`config.mk`:
```
export PLATFORM = asap7
export DESIGN_NAME = dma_csr_master
export DESIGN_NICKNAME = d
export VERILOG_FILES = /design/src/rtl/dma_csr_master.sv
export SDC_FILE = /design/constraint.sdc
export NUM_CORES = 1
export LEC_CHECK = 0
export BUFFER_PORTS_ARGS = -buffer_cell BUFx2_ASAP7_75t_R
export CAP_MARGIN = 20
export CORE_ASPECT_RATIO = 1.25
export CORE_MARGIN = 1
export CORE_UTILIZATION = 36
export CORNER = TC
export CTS_CLUSTER_SIZE = 24
export DETAILED_ROUTE_END_ITERATION = 12
export GPL_TIMING_DRIVEN = 0
export PLACE_DENSITY_LB_ADDON = 0.3
export SLEW_MARGIN = 20
export SYNTH_ARGS = -nofsm -noshare
export SYNTH_HDL_FRONTEND = slang
export SYNTH_SLANG_ARGS = --single-unit
```
`constraint.sdc`:
```
# times in ps, capacitances in fF
create_clock -name clk -period 232 [get_ports clk]
set_clock_uncertainty 20 [all_clocks]
set_input_delay 11.6 -clock clk [delete_from_list [all_inputs] [get_ports clk]]
set_output_delay 11.6 -clock clk [all_outputs]
set_load 3 [all_outputs]
```
`src/rtl/dma_csr_master.sv`:
```
// CSR bus initiator: takes one command from a valid/ready port, runs it as a single
// wait-request transfer to the DMA CSR slave, returns a one-cycle response.
// Optional stall timeout: define DMA_CSR_MASTER_TIMEOUT_EN.
//
// state  | meaning
// IDLE   | ready for a command; latch it on cmd_valid_i
// WR_REQ | write strobe asserted, holding until wait-request low
// RD_REQ | read strobe asserted, holding until wait-request low
// RESP   | one-cycle response pulse, strobes low
module dma_csr_master #(
    parameter int ADDR_W         = 4,
    parameter int DATA_W         = 32,
    parameter int TIMEOUT_CYCLES = 16
) (
    input  logic                clk,
    input  logic                reset_n,
    input  logic                cmd_valid_i,
    output logic                cmd_ready_o,
    input  logic                cmd_wr_i,
    input  logic [ADDR_W-1:0]   cmd_addr_i,
    input  logic [DATA_W-1:0]   cmd_data_i,
    input  logic [DATA_W/8-1:0] cmd_be_i,
    output logic                rsp_valid_o,
    output logic [DATA_W-1:0]   rsp_data_o,
    output logic                rsp_err_o,
    output logic                csr_wr_o,
    output logic                csr_rd_o,
    output logic [ADDR_W-1:0]   csr_addr_o,
    output logic [DATA_W-1:0]   csr_wr_data_o,
    output logic [DATA_W/8-1:0] csr_be_o,
    input  logic                csr_wait_rq_i,
    input  logic [DATA_W-1:0]   csr_rd_data_i
);

    localparam int BE_W = DATA_W / 8;

    if (TIMEOUT_CYCLES < 2 || TIMEOUT_CYCLES > 255) begin : g_timeout_range
        $error("dma_csr_master: TIMEOUT_CYCLES must be within 2..255");
    end

    typedef enum logic [1:0] {
        IDLE   = 2'd0,
        WR_REQ = 2'd1,
        RD_REQ = 2'd2,
        RESP   = 2'd3
    } state_t;

    state_t state_q;
    state_t state_nxt;

    logic              cmd_ready_q;
    logic              rsp_valid_q;
    logic [DATA_W-1:0] rsp_data_q;
    logic              csr_wr_q;
    logic              csr_rd_q;
    logic [ADDR_W-1:0] addr_q;
    logic [DATA_W-1:0] wr_data_q;
    logic [BE_W-1:0]   be_q;

    logic accept;
    logic req_active;
    logic complete;
    logic abort;

    assign accept     = (state_q == IDLE) && cmd_valid_i && cmd_ready_q;
    assign req_active = (state_q == WR_REQ) || (state_q == RD_REQ);
    assign complete   = req_active && !csr_wait_rq_i;

`ifdef DMA_CSR_MASTER_TIMEOUT_EN
    localparam logic [7:0] STALL_LAST = 8'(TIMEOUT_CYCLES - 1);

    logic [7:0] stall_q;
    logic       rsp_err_q;

    // Count starts at 0 in the first strobe cycle, so a stuck slave sees exactly
    // TIMEOUT_CYCLES strobe cycles before the abort.
    assign abort = req_active && csr_wait_rq_i && (stall_q == STALL_LAST);

    always_ff @(posedge clk or negedge reset_n) begin
        if (!reset_n) begin
            stall_q   <= 8'd0;
            rsp_err_q <= 1'b0;
        end else begin
            if (!req_active) begin
                stall_q <= 8'd0;
            end else if (csr_wait_rq_i) begin
                stall_q <= stall_q + 8'd1;
            end
            if (complete) begin
                rsp_err_q <= 1'b0;
            end else if (abort) begin
                rsp_err_q <= 1'b1;
            end
        end
    end

    assign rsp_err_o = rsp_err_q;
`else
    assign abort     = 1'b0;
    assign rsp_err_o = 1'b0;
`endif

    always_ff @(posedge clk or negedge reset_n) begin
        if (!reset_n) begin
            state_q <= IDLE;
        end else begin
            state_q <= state_nxt;
        end
    end

    always_comb begin
        state_nxt = state_q;
        case (state_q)
            IDLE: begin
                if (accept) begin
                    state_nxt = cmd_wr_i ? WR_REQ : RD_REQ;
                end
            end
            WR_REQ, RD_REQ: begin
                if (complete || abort) begin
                    state_nxt = RESP;
                end
            end
            RESP:    state_nxt = IDLE;
            default: state_nxt = IDLE;
        endcase
    end

    // Every output is a flop loaded from the next state, so wait-request never
    // reaches the bus combinationally and strobes fall the cycle after completion.
    always_ff @(posedge clk or negedge reset_n) begin
        if (!reset_n) begin
            cmd_ready_q <= 1'b0;
            rsp_valid_q <= 1'b0;
            rsp_data_q  <= '0;
            csr_wr_q    <= 1'b0;
            csr_rd_q    <= 1'b0;
            addr_q      <= '0;
            wr_data_q   <= '0;
            be_q        <= '0;
        end else begin
            cmd_ready_q <= (state_nxt == IDLE);
            rsp_valid_q <= (state_nxt == RESP);
            csr_wr_q    <= (state_nxt == WR_REQ);
            csr_rd_q    <= (state_nxt == RD_REQ);
            if (accept) begin
                addr_q    <= cmd_addr_i;
                wr_data_q <= cmd_data_i;
                be_q      <= cmd_be_i;
            end
            if (complete) begin
                rsp_data_q <= (state_q == RD_REQ) ? csr_rd_data_i : '0;
            end else if (abort) begin
                rsp_data_q <= '0;
            end
        end
    end

    assign cmd_ready_o   = cmd_ready_q;
    assign rsp_valid_o   = rsp_valid_q;
    assign rsp_data_o    = rsp_data_q;
    assign csr_wr_o      = csr_wr_q;
    assign csr_rd_o      = csr_rd_q;
    assign csr_addr_o    = addr_q;
    assign csr_wr_data_o = wr_data_q;
    assign csr_be_o      = be_q;

endmodule

```
### After elaboration in Yosys (flattened, before gate mapping)

Cells that the tools add are included.

| word-level totals | value |
|---|---|
| register bits after elaboration | 78 |
| input bits | 77 |
| output and inout bits | 77 |
| word-level logic and storage cells | 29 |

| cells by class | value |
|---|---|
| equal/unequal tests | 6 |
| multiplexer cells | 6 |
| reduce and logical (&&, ||, !) cells | 8 |

Operator list:

| operator | count |
|---|---|
| 32-bit two-way mux | 2 |
| 2-bit == test, second input constant | 4 |
| 2-bit two-way mux | 3 |
| 2-bit one-hot mux with 3 select lines | 1 |
| 2-bit by 1-bit == test with 1-bit output, second input constant | 2 |
| 2-bit logical NOT | 2 |
| 1-bit logical AND | 3 |
| 2-bit OR reduction | 1 |
| 1-bit logical NOT | 1 |
| 1-bit logical OR | 1 |

### Longest topological paths before layout

Gate-level depths: netlist (run 1).

| depth | value |
|---|---|
| word-level depth | 6 |
| depth in mapped cells | 5 |
| depth with buffers taken out | 3 |

### Worst setup path after synthesis (run 1)

OpenSTA, ideal clock, no wires.

| path | value |
|---|---|
| kind | register to register |
| start | register state_q[0] |
| end | register rsp_data_q[10], in the netlist rsp_data_o[10] |
| library setup time | 8.7 ps |
| data arrival time | 186.9 ps |
| data required time | 203.3 ps |
| path slack | 16.5 ps |
| stages on the path, launching flop included | 6 |
| buffers on the path | 2 |
| period minus slack after synthesis | 215.5 ps |
| cells stage by stage | DFFASRHQNx1 BUFx6f AOI21x1 BUFx6f NOR2x1 AO221x1 |

| between the ends | value |
|---|---|
| longest elaborated chain between the ends | 3 |
| elaborated cells between the ends (all ways) | 6 |
| classes of those cells | eq/ne (2); mux (2); reduce/logical (2) |

RTL lines:

| element | RTL line | text |
|---|---|---|
| from (decl) | 48 | `state_t state_q;` |
| from (signal assigned) | 107 | `state_q <= state_nxt;` |
| 2-bit == test or 2-bit by 1-bit == test with 1-bit output (tied branches) | 66, 152 |  |
| 32-bit two-way mux or 1-bit logical OR (tied branches) | 152, 66 |  |
| 32-bit two-way mux or 1-bit logical AND (tied branches) | 151, 67 |  |
| to (signal assigned) | 152 | `rsp_data_q <= (state_q == RD_REQ) ? csr_rd_data_i : '0;` |
| to (decl) | 53 | `logic [DATA_W-1:0] rsp_data_q;` |

Parallel ways exist; a longest one is shown, timed or not. The select of a mux whose other input is x is not followed.
A chain may end at the register's enable or synchronous reset.

### Worst setup path after layout (run 1)

| path | value |
|---|---|
| start | register state_q[0] |
| end | register wr_data_q[7], in the netlist csr_wr_data_o[7] |

| between the ends | value |
|---|---|
| longest elaborated chain between the ends | 3 |

RTL lines:

| element | RTL line | text |
|---|---|---|
| 2-bit logical NOT | 65 | `assign accept = (state_q == IDLE) && cmd_valid_i && cmd_ready_q;` |
| 1-bit logical AND (2 in series) | 65 |  |
| to (signal assigned) | 148 | `wr_data_q <= cmd_data_i;` |
| to (decl) | 57 | `logic [DATA_W-1:0] wr_data_q;` |

No other way between the ends.

==> results of run 1 <==
routing by layer:
metal	wire (um)	part of all wire [%]	track usage [%]
M6	0	0	0
M2	544	34	18.3
M5	59	3.7	2.44
M7	0	0	0
M3	807	51	19.4
M4	180	11	3.70
metrics by stage:
step	area [um2]	total power, uW	util (%)	instances
2_1_floorplan	59.4	1470	-	469
3_3_place_gp	73.4	1780	47.9	722
3_5_place_dp	74.0	1790	48.3	724
4_1_cts	86.9	2100	56.7	891
5_1_grt	91.8	2220	59.9	954
6_report	91.8	2140	59.9	954
kinds of logic after synthesis:
family	Yosys count
flops	78
buf+inv	114
simple gates	117
other cells	2
compound gates	81
layout make-up:
| type | count | share of cell area, % |
|---|---|---|
| flip-flops and latches | 78 | 32.2 |
| repair buffers | 368 | 29.9 |
| multi-input cells | 198 | 21.8 |
| inverters | 82 | 3.94 |
| tie cells | 79 | 3.76 |
| plain buffers | 32 | 3.45 |
| well taps | 102 | 3.24 |
| clock buffers | 12 | 1.49 |
| clock inverters | 3 | 0.238 |
registers in the layout, indices dropped and copies added (netlist names):
signal,flops
csr_rd_o,1
csr_be_o,4
rsp_data_o,32
rsp_valid_o,1
csr_wr_o,1
csr_wr_data_o,32
cmd_ready_o,1
state_q,2
csr_addr_o,4
timing repair:
item | CTS | global route
resized for setup | 9 | 14
setup buffers | 3 | 2
pin swaps | 2 | 0
setup endpoints to repair | 48 | 59
endpoints found under the hold margin | 129 | 53
hold buffers | 149 | 61
synth_stat cells:
cell type and number:
AND2x2 36, BUFx6f 5, NOR2x1 33, BUFx3 4, OR3x1 1, BUFx2 23
AND2x4 1, INVx2 1, AND3x1 2, NAND2x1 2, TIELOx1 1, AOI21x1 2
AO221x1 32, INVx1 81, AND4x1 42, AO21x1 42, TIEHIx1 1, OA21x2 5
DFFASRHQNx1 78
path summary, 6_finish.rpt:
kind                                     end  slack [ps]  cells past startpoint
min in group asynchronous      rsp_data_o[3]          15                      6
max in group asynchronous  csr_wr_data_o[25]          60                      8
min                           rsp_data_o[14]           2                      5
min reg2reg                csr_wr_data_o[15]          40                      1
max                         csr_wr_data_o[7]           3                      5
max reg2reg                 csr_wr_data_o[7]           3                      5
layout by cell type, fill, tap and decap left out, types with 4 or more instances in the layout:
master	Yosys	routed
AO221x1	32	32
INVx1	81	81
DFFASRHQNx1	78	78
TIEHIx1	1	78
INVx3	0	4
AND4x1	42	42
NOR2x1	33	33
AND2x2	36	36
BUFx4	0	9
AO21x1	42	42
BUFx6f	5	7
BUFx3	4	20
OA21x2	5	5
BUFx2	23	369
critical path, delay by kind of cell, from the launching register on:
family	cells	cell delay, ps
AOI/OAI and AO/OA	1	18
and+or+nand+nor	2	59
buffers and inverters	2	53
DFF	1	61
power by group:
part / internal, uW / leakage [uW] / switching, uW
combinational: 537 / 0.0497 / 642
clock: 112 / 0.00192 / 135
sequential: 626 / 0.0129 / 87.9
total: 1270 / 0.0646 / 864
==> out/results.txt, run 1 <==
outcome - finished, final reports clean
GRT Resource Usage Total - 9.00%
cell taking the most area after synthesis - DFFASRHQNx1
PortBufs - 151
Yosys cell types - 19
post-route ant nets - 0
DR iter-0 viols - 101
Mapped Cells - 392
routability cong. - 0.546
H-tree depth - 3
Die Ht - 15.9 um
warnings from Yosys - 1
Setup crit start - state_q[0]
Largest stage delay, worst path - 61 ps
final wirelength - 1590 um
worst hold path type - in -> reg
grt ovf - 0
DRC errors left - 0
area grow syn2layout - 63.9%
Cell Area, Synth - 56.0 um2
Worst Setup End Kind - flop
relative slew slack - 67.1%
area fraction in compound gates after synthesis - 16.2%
Simple-Gate Fraction of Synth Area - 19.5%
CP arrival - 256 ps
xor and xnor fraction of the mapped netlist area - 0%
fillers - 782
Ant. Diodes - 0
synth top area cells - DFFASRHQNx1 (53%), AO221x1 (8.3%), AND4x1 (7.7%), AO21x1 (6.6%), INVx1 (6.3%)
Crit Path Class - reg -> reg
Sum Neg Setup Slack - 0 ps
die area - 210 um2
worst r2r src - state_q[0]
wire per inst - 1.67 um
I/O pins - 154
Max Fclk - 4370 MHz
first-pass GRT wire length - 2460 um
Seq/Total Area, Yosys - 52.8%
hold path start - csr_rd_data_i[14]
clock sink count - 78
setup ws final - 3.09 ps
FF+latch area - 29.6 um2
cell leakage power - 0.0646 uW
Setup-failing EPs final - 0
CTS tree - done
starting density of the core - 36.6%
Synth top area share - 52.8%
largest net degree at the start of global routing - 34
Root Driver - BUFx4
largest family of logic cells by synthesized area - simple AND/OR/NAND/NOR gates
Placement Setup Slack - -1.65 ps
Final Critical Period - 229 ps
RSZ-0062 raised after global routing - true
vias per cell - 5.85
Clk Latency, worst-skew pair - 62 ps
Core Box Area - 153 um2
adder-cell share of the synthesized area - 0%
drt pass-1 iters - 4
worst ir drop on vdd - 0.00916 V
Max-cap violations - 0
fraction of layout cells with a size suffix above 1 - 53.9%
final hold slack - 2.44 ps
Final HPWL DP - 1050 um
syn_area_per_cell - 0.143 um2
Pins Over Slew Limit - 0
critical-path cell list - BUFx6f -> AND2x4 -> BUFx3 -> AND4x1 -> AO21x1
Final Cycle Share - 98.7%
Worst setup SP type - flop
clk slew on worst S/H paths - 24 ps
die width - 13.2 um
CP max FO - 10
vias - 5,583
Rows - 51
final hold vios - 0
total CTS buffers - 9
Seq cells post-synth - 78
Pwr per Cell Area - 23,300 nW/um2
pin slew with the least headroom to its limit - 105 ps
Clock Path Buffers - 2
nets - 925
CP max-delay cell - DFFASRHQNx1
Worst EP required - 259 ps
multi-input logic area - 20.0 um2
vias in the first global route - 5,251
Note: power is estimated with default switching activity, not from simulation.
==> inputs of run 2 (changes only) <==
--- a/config.mk
+++ b/config.mk
@@ -5,11 +5,12 @@
 export SDC_FILE = /design/constraint.sdc
 export NUM_CORES = 1
 export LEC_CHECK = 0
+export ABC_CLOCK_PERIOD_IN_PS = 232
 export BUFFER_PORTS_ARGS = -buffer_cell BUFx2_ASAP7_75t_R
 export CAP_MARGIN = 20
 export CORE_ASPECT_RATIO = 1.25
 export CORE_MARGIN = 1
-export CORE_UTILIZATION = 36
+export CORE_UTILIZATION = 51
 export CORNER = TC
 export CTS_CLUSTER_SIZE = 24
 export DETAILED_ROUTE_END_ITERATION = 12
==> run 2 against run 1 <==
  * The run now ends with setup timing unresolved
  * Cell area down 1.7%
  * Wire length up 9.4%
  * Sequential cell count unchanged
  * Register-to-register slack worse by 8 ps
  * Clock-buffer cell count up 3
  * Critical path depth unchanged
  * Critical path type unchanged
==> out/results.txt, run 2 (synthesis gave the netlist of run 1 again) <==
drt pass-1 iters - 4 (unchanged)
Pwr per Cell Area - 23,900 nW/um2 (+2.7%)
Setup-failing EPs final - 19 (+19)
hold path start - csr_rd_data_i[24]
Non-Filler Cell Area, Final - 90.2 um2 (-1.7%)
Rows - 43 (-16%)
Clock Path Buffers - 2 (unchanged)
die area - 156 um2 (-26%)
die width - 11.4 um (-14%)
cell leakage power - 0.0633 uW (-2.0%)
M3 wire len - 934 um (+16%)
DRC errors left - 0 (unchanged)
Final Cycle Share - 102% (+3.5 points)
Worst R2R Path Depth - 5 (unchanged)
worst ir drop on vdd - 0.0110 V (+20%)
Clk Latency, worst-skew pair - 63 ps (about the same)
Placed Instances - 708 (-2.2%)
final wirelength - 1740 um (+9.4%)
Crit Path Class - reg -> reg
Ant. Diodes - 0 (unchanged)
total CTS buffers - 9 (unchanged)
GRT Resource Usage Total - 12.2% (+3.2 points)
M2 usage - 24.5% (+6.2 points)
r2r endpoint - csr_wr_data_o[0]
PortBufs - 151 (unchanged)
largest net degree at the start of global routing - 37 (+8.8%)
commonest non-fill, non-tap cell in the layout - BUFx2
global route hottest layer - M3
Reg2Reg Setup Slack - -5 ps (-8 ps)
M2 WL - 478 um (-12%)
Die Ht - 13.7 um (-14%)
clk slew on worst S/H paths - 22 ps (-2 ps)
worst hold path type - in -> reg
M4 Usage GRT - 4.54% (+0.84 points)
Worst EP required - 258 ps (about the same)
Final HPWL DP - 1010 um (-3.6%)
H-tree depth - 3 (unchanged)
vias per cell - 6.23 (+6.4%)
Pins Over Slew Limit - 0 (unchanged)
Worst setup SP type - flop
post-route insts no fill - 922 (-3.4%)
I/O pins - 154 (unchanged)
starting density of the core - 51.6% (+15 points)
routability cong. - 0.542 (-0.73%)
CTS tree - done
outcome - finished with violations
pin slew with the least headroom to its limit - 70.7 ps (-34.7 ps)
CP arrival - 263 ps (+7 ps)
vias - 5,743 (+2.9%)
wire per inst - 1.89 um (+13%)
Hold EP - rsp_data_o[24]
Root Driver - BUFx4
Final Critical Period - 237 ps (+8.23 ps)
M4 routed WL - 242 um (+34%)
CP max FO - 10 (unchanged)
fraction of layout cells with a size suffix above 1 - 53.0% (-0.88 points)
Worst Setup End Kind - flop
setup ws final - -5.14 ps (-8.23 ps)
Sum Neg Setup Slack - -47.4 ps (-47.4 ps)
final hold vios - 0 (unchanged)
most frequent cells in the layout - BUFx2 (363), INVx1 (81), DFFASRHQNx1 (78), TIEHIx1 (78)
Max Fclk - 4220 MHz (-3.5%)
vias in the first global route - 5,211 (-0.76%)
first-pass GRT wire length - 2440 um (-0.69%)
Placement Setup Slack - -2.91 ps (-1.25 ps)
relative slew slack - 77.9% (+11 points)
post-route ant nets - 0 (unchanged)
grt ovf - 0 (unchanged)
fillers - 408 (-48%)
area grow syn2layout - 61.1%
clock sink count - 78 (unchanged)
Max-cap violations - 0 (unchanged)
post-layout util - 83.2% (+23 points)
DR iter-0 viols - 151 (+50%)
nets - 909 (-1.7%)
failing checks - setup timing
Core Box Area - 108 um2 (-29%)
RSZ-0062 raised after global routing - true
Hold Crit Depth - 5 (unchanged)
M3 GRT Util - 25.5% (+6.1 points)
worst r2r src - state_q[1]
Post-DP Area - 73.5 um2 (-0.63%)
-- run 2: cell types whose count changed in the layout (fill, tap and decap cells not counted), sizes merged --
cell | previous run | this run
BUF | 412 | 399
INV | 85 | 82
-- run 2: metrics by stage --
| stage | hold WS (ps) | total power [uW] |
|---|---|---|
| finish | 2.25 | 2160 |
| global route | -0.235 | 2220 |
| CTS | -29.6 | 2090 |
| detailed placement | -5.87 | 1790 |
| global placement | 28.0 | 1770 |
| floorplan | -29.6 | 1470 |
-- run 2: power by group --
part	leakage (uW)	switching (uW)	total (uW)	internal, uW
combinational	0.0483	660	1180	524
sequential	0.0129	91.4	717	626
clock	0.00206	128	257	129
-- run 2: worst max-delay path by stage --
stage / start / end / slack (ps)
floorplan: state_q[0] / rsp_data_o[10] / 16
global placement: state_q[1] / rsp_data_o[29] / 4
detailed placement: state_q[1] / rsp_data_o[2] / -3
CTS: state_q[1] / csr_wr_data_o[14] / -2
global route: state_q[1] / csr_wr_data_o[16] / -10
finish: state_q[1] / csr_wr_data_o[0] / -5
-- run 2: worst max-delay path: stages, from the launching register on --
cell and delay (ps):
DFFASRHQNx1 62, BUFx6f 26, NAND2x1 20, OR3x2 32, BUFx3 31, AO21x1 25
-- run 2: routing by layer --
metal / share of wire, % / vias to the layer above
M7: 0 / -
M6: 0 / 0
M5: 4.8 / 0
M4: 14 / 116
M3: 54 / 579
M2: 27 / 2953
M1: - / 2095
-- run 2: layout make-up --
class	instances	area (um2)	share of cell area (%)
Tie cell	79	3.46	3.83
Tap cell	86	2.51	2.78
Buffer	32	3.13	3.48
Sequential cell	78	29.6	32.8
Timing Repair Buffer	352	26.2	29.1
Multi-Input combinational cell	198	20.0	22.2
Inverter	82	3.60	3.99
Clock buffer	15	1.69	1.88
-- run 2: what timing repair did --
action / in CTS / in global routing
gates resized for setup: 4 / 13
hold endpoints to repair: 154 / 44
setup buffers: 2 / 1
endpoints found under the setup margin: 49 / 71
hold buffers: 146 / 50
pin swaps: 1 / 2
